--- src/rtl/psk_pkg.sv ---
// Shared definitions for the PSK stream demodulator: symbol codes, mode enum
// and the per-symbol slicing rule used by psk_slicer.
package psk_pkg;

  localparam logic [1:0] BPSK_NEG  = 2'b01;
  localparam logic [1:0] BPSK_ERA0 = 2'b00;
  localparam logic [1:0] BPSK_ERA1 = 2'b11;

  typedef enum logic {
    MODE_BPSK = 1'b0,
    MODE_QPSK = 1'b1
  } mode_e;

  typedef struct packed {
    logic [1:0] bits;
    logic [1:0] nbits;
    logic       erasure;
  } slice_t;

  // BPSK: only the negative code gives 0; the two off-axis codes are erasures.
  function automatic slice_t slice_sym(input logic [1:0] code, input mode_e mode);
    slice_t s;
    s = '{bits: 2'b00, nbits: 2'd1, erasure: 1'b0};
    case (mode)
      MODE_QPSK: begin
        s.bits    = code;
        s.nbits   = 2'd2;
        s.erasure = 1'b0;
      end
      MODE_BPSK: begin
        s.bits    = {1'b0, (code != BPSK_NEG)};
        s.nbits   = 2'd1;
        s.erasure = (code == BPSK_ERA0) || (code == BPSK_ERA1);
      end
      default: begin
        s = '{bits: 2'b00, nbits: 2'd1, erasure: 1'b0};
      end
    endcase
    return s;
  endfunction

endpackage

--- src/rtl/psk_slicer.sv ---
// Combinational symbol slicer: maps one 2-bit code and the active mode to the
// demodulated bits, how many of them are valid, and an erasure flag.
module psk_slicer
  import psk_pkg::*;
(
  input  logic [1:0] code,
  input  logic       mode,
  output logic [1:0] bits,
  output logic [1:0] nbits,
  output logic       erasure
);

  slice_t slice_s;

  assign slice_s = slice_sym(code, mode_e'(mode));
  assign bits    = slice_s.bits;
  assign nbits   = slice_s.nbits;
  assign erasure = slice_s.erasure;

endmodule

--- src/rtl/psk_demod_stream.sv ---
// Streaming BPSK/QPSK demodulator: packs sliced bits LSB-first into N-bit words
// through an accumulator plus output register, with a saturating erasure count.
module psk_demod_stream
  import psk_pkg::*;
#(
  parameter int N     = 12,
  parameter int ERR_W = 16
) (
  input  logic             clk,
  input  logic             rst_n,
  input  logic             qpsk_en,
  input  logic             in_valid,
  output logic             in_ready,
  input  logic [1:0]       in_sym,
  output logic             out_valid,
  input  logic             out_ready,
  output logic [N-1:0]     DataOut,
  input  logic             err_clr,
  output logic [ERR_W-1:0] err_cnt
);

  localparam int PW = $clog2(N + 1);

  logic [PW-1:0]    fill_r;
  logic [N-1:0]     acc_r;
  logic [N-1:0]     dout_r;
  logic             acc_full_r;
  logic             out_valid_r;
  logic [ERR_W-1:0] err_r;
  mode_e            mode_r;

  mode_e            mode_s;
  logic [1:0]       bits_s;
  logic [1:0]       nbits_s;
  logic             erasure_s;
  logic [N-1:0]     ins_s;
  logic [N-1:0]     base_s;
  logic [N-1:0]     next_acc_s;
  logic [PW-1:0]    fill_next_s;
  logic             accept_s;
  logic             complete_s;
  logic             consume_s;

  psk_slicer u_slicer (
    .code    (in_sym),
    .mode    (mode_s),
    .bits    (bits_s),
    .nbits   (nbits_s),
    .erasure (erasure_s)
  );

  // Accept/complete decode; the mode is only re-sampled at a word boundary.
  always_comb begin
    mode_s      = mode_r;
    base_s      = acc_r;
    ins_s       = {N{1'b0}};
    accept_s    = in_valid & ~acc_full_r;
    consume_s   = out_valid_r & out_ready;
    if (fill_r == {PW{1'b0}}) begin
      mode_s = mode_e'(qpsk_en);
      base_s = {N{1'b0}};
    end else begin
      mode_s = mode_r;
      base_s = acc_r;
    end
    ins_s[1:0]  = bits_s;
    next_acc_s  = base_s | (ins_s << fill_r);
    fill_next_s = fill_r + PW'(nbits_s);
    complete_s  = accept_s && (fill_next_s == PW'(N));
  end

  // Accumulator, held-word flag and output register.
  always_ff @(posedge clk) begin
    if (!rst_n) begin
      fill_r      <= {PW{1'b0}};
      acc_r       <= {N{1'b0}};
      acc_full_r  <= 1'b0;
      out_valid_r <= 1'b0;
      dout_r      <= {N{1'b0}};
      mode_r      <= MODE_BPSK;
    end else begin
      // A held word (acc_full) always has priority over new input, which is blocked anyway.
      if (acc_full_r && out_ready) begin
        dout_r      <= acc_r;
        out_valid_r <= 1'b1;
      end else if (complete_s && (!out_valid_r || out_ready)) begin
        dout_r      <= next_acc_s;
        out_valid_r <= 1'b1;
      end else if (consume_s) begin
        out_valid_r <= 1'b0;
      end else begin
        out_valid_r <= out_valid_r;
      end

      if (acc_full_r) begin
        acc_full_r <= ~out_ready;
      end else if (complete_s && out_valid_r && !out_ready) begin
        acc_full_r <= 1'b1;
      end else begin
        acc_full_r <= 1'b0;
      end

      if (accept_s) begin
        acc_r  <= next_acc_s;
        mode_r <= mode_s;
        if (complete_s) begin
          fill_r <= {PW{1'b0}};
        end else begin
          fill_r <= fill_next_s;
        end
      end else begin
        acc_r  <= acc_r;
        mode_r <= mode_r;
        fill_r <= fill_r;
      end
    end
  end

  // Saturating erasure counter; clear wins over a same-cycle increment.
  always_ff @(posedge clk) begin
    if (!rst_n) begin
      err_r <= {ERR_W{1'b0}};
    end else if (err_clr) begin
      err_r <= {ERR_W{1'b0}};
    end else if (accept_s && erasure_s && (err_r != {ERR_W{1'b1}})) begin
      err_r <= err_r + ERR_W'(1);
    end else begin
      err_r <= err_r;
    end
  end

  assign in_ready  = ~acc_full_r;
  assign out_valid = out_valid_r;
  assign DataOut   = dout_r;
  assign err_cnt   = err_r;

endmodule

--- config.mk ---
export PLATFORM = ihp-sg13g2
export DESIGN_NAME = psk_demod_stream
export DESIGN_NICKNAME = d
export VERILOG_FILES = /design/src/rtl/psk_pkg.sv /design/src/rtl/psk_slicer.sv /design/src/rtl/psk_demod_stream.sv
export SDC_FILE = /design/constraint.sdc
export NUM_CORES = 1
export LEC_CHECK = 0
export BUFFER_PORTS_ARGS = -buffer_cell sg13g2_buf_2
export CAP_MARGIN = 20
export CORE_AREA = 20 20 112 115
export CTS_BUF_LIST = sg13g2_buf_16
export DETAILED_ROUTE_END_ITERATION = 8
export DIE_AREA = 0 0 132 135
export PLACE_DENSITY = 0.91
export SETUP_SLACK_MARGIN = 0.02
export SLEW_MARGIN = 25
export SYNTH_ARGS = -nofsm -noshare
export SYNTH_HDL_FRONTEND = slang
export SYNTH_SLANG_ARGS = --single-unit
--- constraint.sdc ---
create_clock -name clk -period 3.3 [get_ports clk]
set_input_delay 0.495 -clock clk [delete_from_list [all_inputs] [get_ports clk]]
set_output_delay 0.495 -clock clk [all_outputs]
set_load 0.005 [all_outputs]
==> flow_summary.ini, run 1 <==
[worst_setup_path]
arrival_ps = 1750
crit_path_cell_trace = nor4_2 -> mux2_1 -> nor3_2 -> nand4_1 -> mux2_1
worstSetupPathType = reg -> reg
cp_slowest_stage_delay_ps = 380
crit_path_max_fanout = 8
timing.critical_path.from = fill_r[1]
critPathCaptureType = flop
worstPathRequired_ps = 3340
rrSetupSlack_ps = 1600
crit_path_top_delay_cell = nor4_2
r2r-end = err_cnt[10]
reg2reg_depth = 5
r2r-start = fill_r[1]
critPathMostFrequentCell = mux2_1
start_kind = flop

[routing]
drtIter0Drc = 186
wl_per_cell_um = 23.76
antenna_left = 0
dr.pass1.iters = 5
vias = 2398
dr_wl_metal3_um = 3822
routed_wl_um = 9243
metal2_length_um = 4898
vias_per_cell = 6.165
route.metal4.wl_um = 523
drc_errors = 0

[die]
num_tap_cells = 0
start_util_pct = 56.41
io_pins = 38
num_rows = 24
dieArea_mm2 = 0.01782
core_mm2 = 0.008317
die_h_um = 135
fp.dieW_um = 132

[cts]
clk-insertion-delay-late_ps = 160
cts_tree = done
clkTransAtPathRegs_ps = 20
cts_setup_buffers = 0
cts_root_buf = buf_16
ctsHoldBuffers = 0
cts_resized = 0
htreeDepth = 3
cts_buffers = 9
cts_buffer_depth = 2
clock-sinks = 47

[global_route]
grt-ovfl-total = 0
grt_pass1_wl_um = 14700
grtUsageTotal_pct = 7.281
antenna_found_initial = 0
grt_pass1_vias = 2392
grt_max_degree = 9

[synth]
synthFlopType = dfrbpq_1
synth_top_area_share_pct = 49.08
synth_cells = 293
ys_seq_area_share_pct = 49.08
synth_area_mm2 = 0.004692
synth_area_leaders = dfrbpq_1 49%, nor2_1 5.6%, mux2_1 4.6%, a21oi_1 4.4%, nand3_1 4.1%
ys_ff_latch = 47
syn_avg_cell_area_um2 = 16.01
synth_top_area_cell = dfrbpq_1
synth.distinct_cells = 32
yosysWarnings = 1

[hold_path]
worstHoldEndpoint = DataOut[4]
min_path_cells = 2
hold_class = reg -> reg
min_from = DataOut[4]

[sta]
slew_headroom_pct = 82.13
setup_viol = 0
hold_viol_final = 0
fin_tns_setup_ps = 0
whs_ps = 293.7
finalCritPeriodShare_pct = 51.64
grt_setup_unrepaired = no
slew_viol_final = 0
drv_fanout = 0
fin_worst_skew_ps = 2.671
worst_pin_slew_ps = 448.0
fmax_mhz = 586.8
fin_crit_ps = 1704

[power_and_ir_drop]
power_w = 0.001491
power_density_mw_per_mm2 = 257.8
ir_worst_vdd_uv = 6385
p_leak_nw = 191.3

[final_layout]
fill_cells = 387
utilization_pct = 69.55
diodes = 0
fin_nets = 398
design_area_mm2 = 0.005784
drive_gt1_share_pct = 12.85
area_growth_pct = 23.28

[job]
drv_cap = 0

[placed_design]
post_dp_cell_area_mm2 = 0.005371
dp_hpwl_um = 7059
port_buffers = 37
place.gp.congestion = 0.5050

[run_status]
status = finished, final reports clean
-- per-layer routing --
metal | track usage [%] | up-vias | share of wire [%]
Metal1 | - | 1225 | -
Metal2 | 19.48 | 1079 | 53
Metal3 | 10.76 | 94 | 41
Metal4 | 0.1633 | 0 | 5.7
Metal5 | 0 | - | 0
-- layout make-up --
cell class	instances	area (µm²)	area share (%)
Clock inverter	1	5.443	0.09410
Clock buffer	9	408.2	7.058
Inverter	11	59.88	1.035
Tie cell	47	341.1	5.897
Multi-Input combinational cell	219	2201	38.05
Sequential cell	47	2302	39.81
Timing Repair Buffer	55	466.3	8.061
-- critical path, delay by kind of cell (launching register included) --
family           cells  cell delay, ps
flip-flops           1             240
multiplexers         2             460
AND/OR/NAND/NOR      3             880
-- power by group --
| part | internal [W] | total, W | switching [W] |
|---|---|---|---|
| Clock | 0.000397 | 0.000566 | 0.000169 |
| Combinational | 0.0000422 | 0.000124 | 0.0000818 |
| Sequential | 0.000791 | 0.000802 | 0.0000107 |
| Total | 0.00123 | 0.00149 | 0.000261 |
-- placed cells by master (no fill, tap or decap), drive strengths merged --
cell and instances:
buf 64, dfrbpq 47, tiehi 47, nor2 36
a21oi 23, nand3 21, o21ai 19, nand2 15
a22oi 14, nand2b 13, mux2 13, inv 12
and2 12, nor3 12, nand3b 6, nor4 6
nor2b 5, nand4 5, and4 5, a221oi 3
xnor2 3, xor2 2, a21o 2, and3 1
or2 1, or3 1, or4 1
-- synthesized netlist by cell type (all sizes together), types with 6 or more instances --
master and instances:
nor3 12, mux2 13, nor4 6, nand3 21, and2 12, inv 11
nor2 36, buf 15, nand2 15, a21oi 23, nand2b 13, nand3b 6
dfrbpq 47, o21ai 19, a22oi 14
-- state kept, by name, summed over array words and instances, names as in the netlist --
signal and cells:
err_cnt 16, DataOut 12, acc_r 12, fill_r 4, acc_full_r 1, mode_r 1
out_valid 1
-- through the flow --
stage,setup slack [ps],cells
floorplan,1775,339
global placement,1618,379
detailed placement,1557,379
CTS,1606,389
global route,1471,389
finish,1596,389
-- kinds of logic after synthesis --
family / Yosys count / share of synthesized area [%]
AOI/OAI and AO/OA: 61 / 12.83
DFF: 47 / 49.08
muxes: 13 / 5.066
other: 1 / 0.1547
xor gates and xnor gates: 5 / 1.547
buffers and inverters: 26 / 3.867
and+or+nand+nor: 140 / 27.46
-- worst max path at each step --
stage                  endpoint  slack [ps]  cells past startpoint
finish              err_cnt[10]        1600                      5
global route        err_cnt[10]        1470                      5
CTS                 err_cnt[10]        1610                      5
detailed placement   DataOut[5]        1560                      7
global placement     DataOut[5]        1620                      7
floorplan            DataOut[7]        1770                      7
Power figures use the tool's default switching activity.
==> inputs of run 2 (changes only) <==
--- a/config.mk
+++ b/config.mk
@@ -5,13 +5,14 @@
 export SDC_FILE = /design/constraint.sdc
 export NUM_CORES = 1
 export LEC_CHECK = 0
+export ABC_AREA = 1
 export BUFFER_PORTS_ARGS = -buffer_cell sg13g2_buf_2
 export CAP_MARGIN = 20
-export CORE_AREA = 20 20 112 115
+export CORE_AREA = 20 20 114 117
 export CTS_BUF_LIST = sg13g2_buf_16
 export DETAILED_ROUTE_END_ITERATION = 8
-export DIE_AREA = 0 0 132 135
-export PLACE_DENSITY = 0.91
+export DIE_AREA = 0 0 134 137
+export PLACE_DENSITY = 0.9
 export SETUP_SLACK_MARGIN = 0.02
 export SLEW_MARGIN = 25
 export SYNTH_ARGS = -nofsm -noshare
==> constraint.sdc (replaced) <==
create_clock -name clk -period 1.6 [get_ports clk]
set_input_delay 0.24 -clock clk [delete_from_list [all_inputs] [get_ports clk]]
set_output_delay 0.24 -clock clk [all_outputs]
set_load 0.005 [all_outputs]
==> run 2 against run 1 <==
  * The flow now finishes with violations (negative setup slack)
  * Utilization up 7.4 points
  * Flip-flop and latch count unchanged
  * Global-route usage up 0.22 points
==> flow_summary.ini, run 2 <==
[run_status]
violations = negative setup slack
status = finished, violations left

[power_and_ir_drop]
p_leak_nw = 174.7
ir_worst_vdd_uv = 4133
power_density_mw_per_mm2 = 492.8

[placed_design]
dp_hpwl_um = 7231
place.gp.congestion = 0.5190
port_buffers = 37
preCtsSetupSlack_ps = -98.80
post_dp_cell_area_mm2 = 0.005690

[global_route]
grtUsageTotal_pct = 7.498
grt_pass1_vias = 2559
grt_pass1_wl_um = 15760
grt-ovfl-total = 0
antenna_found_initial = 0
grt_max_degree = 9

[sta]
fin_worst_skew_ps = 3.438
drv_fanout = 0
finalCritPeriodShare_pct = 100.6
setup_viol = 2
grt_setup_unrepaired = yes
fin_ws_ps = -9.864
slew_viol_final = 0
fin_tns_setup_ps = -17.36
fin_crit_ps = 1610
worst_pin_slew_ps = 376.8
hold_viol_final = 0
slew_headroom_pct = 84.97
fmax_mhz = 621.2

[synth]
synth_cells = 344
synth_area_mm2 = 0.004881
synth_area_leaders = dfrbpq_1 47%, nand2_1 8.3%, a21oi_1 7.8%, o21ai_1 7.4%, nor2_1 4.9%
yosys.cell_count.top_type = nand2_1
syn_avg_cell_area_um2 = 14.19
synth_top_area_share_pct = 47.18
synth_top_area_cell = dfrbpq_1
ys_seq_area_share_pct = 47.18
synth.distinct_cells = 27
synth_common_cells = 56 x nand2_1, 47 x dfrbpq_1, 42 x a21oi_1, 40 x o21ai_1, 34 x inv_1
yosysWarnings = 1
synthFlopType = dfrbpq_1
ys_ff_latch = 47

[routing]
routed_wl_um = 10990
dr.pass1.iters = 4
antenna_left = 0
drtIter0Drc = 309
vias = 2817
drc_errors = 0
vias_per_cell = 5.761
wl_per_cell_um = 22.47

[cts]
cts_buffer_depth = 2
cts_root_buf = buf_16
cts_buffers = 9
cts_tree = done
clock-sinks = 47
clk-insertion-delay-late_ps = 160
clkTransAtPathRegs_ps = 30
htreeDepth = 3
ctsHoldBuffers = 0

[hold_path]
hold_class = in -> reg

[final_layout]
largest_reg_flops = 16
diodes = 0
utilization_pct = 76.94
fin_nets = 492
area_growth_pct = 33.87
design_area_mm2 = 0.006534
final_cell_mix = 47 x tiehi, 47 x buf_1, 46 x nand2_1
fill_cells = 333
drive_gt1_share_pct = 23.52

[worst_setup_path]
critPathBufInv = 4
crit_path_cell_trace = inv_2 -> nor3_2 -> nand4_1 -> nor3_2 -> nand4_1 -> nor3_2 -> nand3_1 -> nand2_2 -> buf_8 -> inv_8 -> buf_2 -> nor2_2 -> nor2_2
critPathMostFrequentCell = nor3_2
arrival_ps = 1660
crit_path_max_fanout = 4
rrSetupSlack_ps = -10
crit_path_top_delay_cell = dfrbpq_2
worstPathRequired_ps = 1650
worstSetupPathType = reg -> reg
cp_slowest_stage_delay_ps = 200
critPathCaptureType = flop
start_kind = flop
cp_top_family = simple AND/OR/NAND/NOR gates

[die]
num_rows = 24
start_util_pct = 57.48
die_h_um = 137
num_tap_cells = 0
dieArea_mm2 = 0.01836
fp.dieW_um = 134
io_pins = 38
core_mm2 = 0.008491

[job]
drv_cap = 0
run 2: cell count changes after synthesis, moves of 8 or more:
cell	previous run	this run
a22oi_1	14	1
xnor2_1	3	11
nand2_1	15	56
mux2_1	12	0
a21oi_1	23	42
o21ai_1	19	40
and2_1	12	1
nor2_2	0	16
inv_1	11	34
nand2b_1	13	3
run 2: kinds of logic after synthesis:
| kind of cell | synth area share, % |
|---|---|
| simple gates | 25.99 |
| compound gates | 16.32 |
| buf+inv | 7.100 |
| flops | 47.18 |
| xor+xnor | 3.271 |
| other cells | 0.1487 |
run 2: power by group:
part,internal [W],switching [W]
registers,0.00165,0.0000248
clock network,0.000830,0.000373
logic,0.000129,0.000216
total,0.00261,0.000614
run 2: final cells by class:
type	instances	area (µm²)	area share, %
Clock buffer	9	408.2	6.248
Clock inverter	7	38.10	0.5832
Inverter	36	221.4	3.388
Multi-Input combinational cell	246	2308	35.32
Sequential cell	47	2312	35.38
Tie cell	47	341.1	5.221
Timing Repair Buffer	97	905.4	13.86
run 2: what timing repair did:
item | 4_1_cts | 5_1_grt
pin swaps | 5 | 21
gates resized for setup | 8 | 34
setup buffers | 14 | 13
setup endpoints to repair | 11 | 38
run 2: metal layers:
| layer | global-route usage, % | wire, µm | vias to the layer above |
|---|---|---|---|
| Metal5 | 0 | 0 | - |
| Metal4 | 0.2002 | 889 | 0 |
| Metal3 | 11.18 | 4454 | 162 |
| Metal2 | 19.54 | 5645 | 1247 |
| Metal1 | - | - | 1408 |
run 2: path summary, 6_finish.rpt:
kind | start | endpoint | cells after the start
min | out_ready | acc_full_r | 2
max | err_cnt[3] | err_cnt[4] | 13
min reg2reg | err_cnt[15] | err_cnt[15] | 2
max reg2reg | err_cnt[3] | err_cnt[4] | 13
run 2: per-stage QoR:
stage / std cells / hold slack (ps) / power, W
2_1_floorplan: 390 / 274.0 / 0.001865
6_report: 489 / 219.3 / 0.003219
3_5_place_dp: 448 / 307.8 / 0.001944
3_3_place_gp: 448 / 292.2 / 0.001934
4_1_cts: 477 / 217.2 / 0.003163
5_1_grt: 489 / 210.0 / 0.003308
==> inputs of run 3 (changes only) <==
--- a/config.mk
+++ b/config.mk
@@ -5,14 +5,14 @@
 export SDC_FILE = /design/constraint.sdc
 export NUM_CORES = 1
 export LEC_CHECK = 0
-export ABC_AREA = 1
 export BUFFER_PORTS_ARGS = -buffer_cell sg13g2_buf_2
 export CAP_MARGIN = 20
-export CORE_AREA = 20 20 114 117
+export CORE_AREA = 20 20 112 115
 export CTS_BUF_LIST = sg13g2_buf_16
 export DETAILED_ROUTE_END_ITERATION = 8
-export DIE_AREA = 0 0 134 137
-export PLACE_DENSITY = 0.9
+export DIE_AREA = 0 0 132 135
+export PLACE_DENSITY = 0.91
+export RECOVER_POWER = 100
 export SETUP_SLACK_MARGIN = 0.02
 export SLEW_MARGIN = 25
 export SYNTH_ARGS = -nofsm -noshare
==> run 3 against run 2 <==
  * The run now ends clean
  * Clock skew about the same
  * Critical path depth decreased by 8
  * Worst setup slack improved by 110 ps
  * Combinational power is 24% lower
  * Global-route usage fell by 0.54 points
  * Count of clock-buffer cells in the layout unchanged
  * Routed wire length is 21% lower
  * Final cell count shrank 20%
==> flow_summary.ini, run 3 (synthesis results as in run 1) <==
[die]
num_tap_cells = 0
fp.dieW_um = 132
io_pins = 38
die_h_um = 135
dieArea_mm2 = 0.01782
start_util_pct = 56.41
core_mm2 = 0.008317
num_rows = 24

[routing]
routed_wl_um = 8706
drtIter0Drc = 142
vias_per_cell = 5.936
vias = 2333
antenna_left = 0
dr_wl_metal3_um = 3737
route.metal4.wl_um = 398
wl_per_cell_um = 22.15
dr.pass1.iters = 4
drc_errors = 0
metal2_length_um = 4570

[sta]
drv_fanout = 0
fin_tns_setup_ps = 0
fin_ws_ps = 104.6
worst_pin_slew_ps = 345.7
slew_headroom_pct = 86.21
fin_worst_skew_ps = 3.739
fin_crit_ps = 1495
fmax_mhz = 668.7
finalCritPeriodShare_pct = 93.47
grt_setup_unrepaired = no
hold_viol_final = 0
setup_viol = 0
slew_viol_final = 0

[job]
drv_cap = 0

[placed_design]
preCtsSetupSlack_ps = 123.8
dp_hpwl_um = 6883
port_buffers = 37
place.gp.congestion = 0.5105
post_dp_cell_area_mm2 = 0.005420

[global_route]
grt-ovfl-total = 0
grt_max_degree = 9
grtUsageTotal_pct = 6.959
grt_pass1_vias = 2332
antenna_found_initial = 0
grt_pass1_wl_um = 14050

[worst_setup_path]
crit_path_max_fanout = 7
critPathCaptureType = flop
worstSetupPathType = reg -> reg
start_kind = flop
arrival_ps = 1540
worstPathRequired_ps = 1640

[power_and_ir_drop]
power_w = 0.003075
p_sw_share_pct = 17.42
p_comb_share_pct = 8.5
p_leak_nw = 188.5
power_density_mw_per_mm2 = 532.8
clkPwrFrac_pct = 37.8
ir_worst_vdd_uv = 3481
p_sw_w = 0.0005358
power_frac_seq_pct = 53.7
internal_power_w = 0.002539

[final_layout]
design_area_mm2 = 0.005772
area_growth_pct = 23.01
largest_reg_flops = 16
final_cell_mix = 51 x buf_1, 47 x dfrbpq_1, 47 x tiehi
final_common_cell = buf_1
diodes = 0
drive_gt1_share_pct = 5.598
fin_nets = 402

[cts]
clock-sinks = 47
cts_buffer_depth = 2
cts_buffers = 9
clk-insertion-delay-late_ps = 160
htreeDepth = 3
cts_setup_buffers = 0
cts_tree = done
clkTransAtPathRegs_ps = 20
cts_root_buf = buf_16

[run_status]
status = finished, final reports clean

[hold_path]
hold_class = in -> reg
==> run 3: final timing paths <==
path,startpoint,end,slack (ps),cells past startpoint
max,fill_r[1],err_cnt[4],100,5
min,rst_n,mode_r,270,3
max reg2reg,fill_r[1],err_cnt[4],100,5
min reg2reg,acc_r[0],DataOut[0],290,2
==> run 3: worst max-delay path, stage by stage (launching register included) <==
cell and delay [ps]:
dfrbpq_1 230, nor4_2 240, mux2_2 190, nand3_1 300, nor4_2 220, mux2_1 190
==> run 3: repair_timing <==
action                     CTS  global route
setup endpoints to repair    0             1
hold buffers                 0             0
resized for setup            0             1
==> run 3: metrics by stage <==
stage	std cells	util, %	hold WS, ps
6_report	393	69.39	272.6
5_1_grt	393	69.39	269.3
4_1_cts	393	70.14	263.4
3_5_place_dp	383	65.16	286.7
3_3_place_gp	383	65.16	284.5
2_1_floorplan	339	-	273.8
==> run 3: metal layers <==
metal | part of all wire (%) | up-vias | global-route usage (%)
Metal2 | 52 | 1021 | 18.56
Metal5 | 0 | - | 0
Metal4 | 4.6 | 0 | 0.1361
Metal1 | - | 1232 | -
Metal3 | 43 | 80 | 10.34
==> run 3: layout make-up <==
cell class | count | area [µm²]
fillers | 406 | 2546
inverters | 11 | 59.88
clock inverters | 1 | 5.443
tie cells | 47 | 341.1
flip-flops and latches | 47 | 2302
multi-input cells | 219 | 2212
clock buffers | 9 | 408.2
repair buffers | 59 | 442.7
==> run 3: power by group through the flow <==
stage / Clock [W] / Sequential (W) / Combinational (W)
finish: 0.00116 / 0.00165 / 0.000261
CTS: 0.00118 / 0.00165 / 0.000253
detailed placement: 0 / 0.00166 / 0.000249
global placement: 0 / 0.00166 / 0.000240
global route: 0.00122 / 0.00165 / 0.000286
floorplan: 0 / 0.00165 / 0.000192
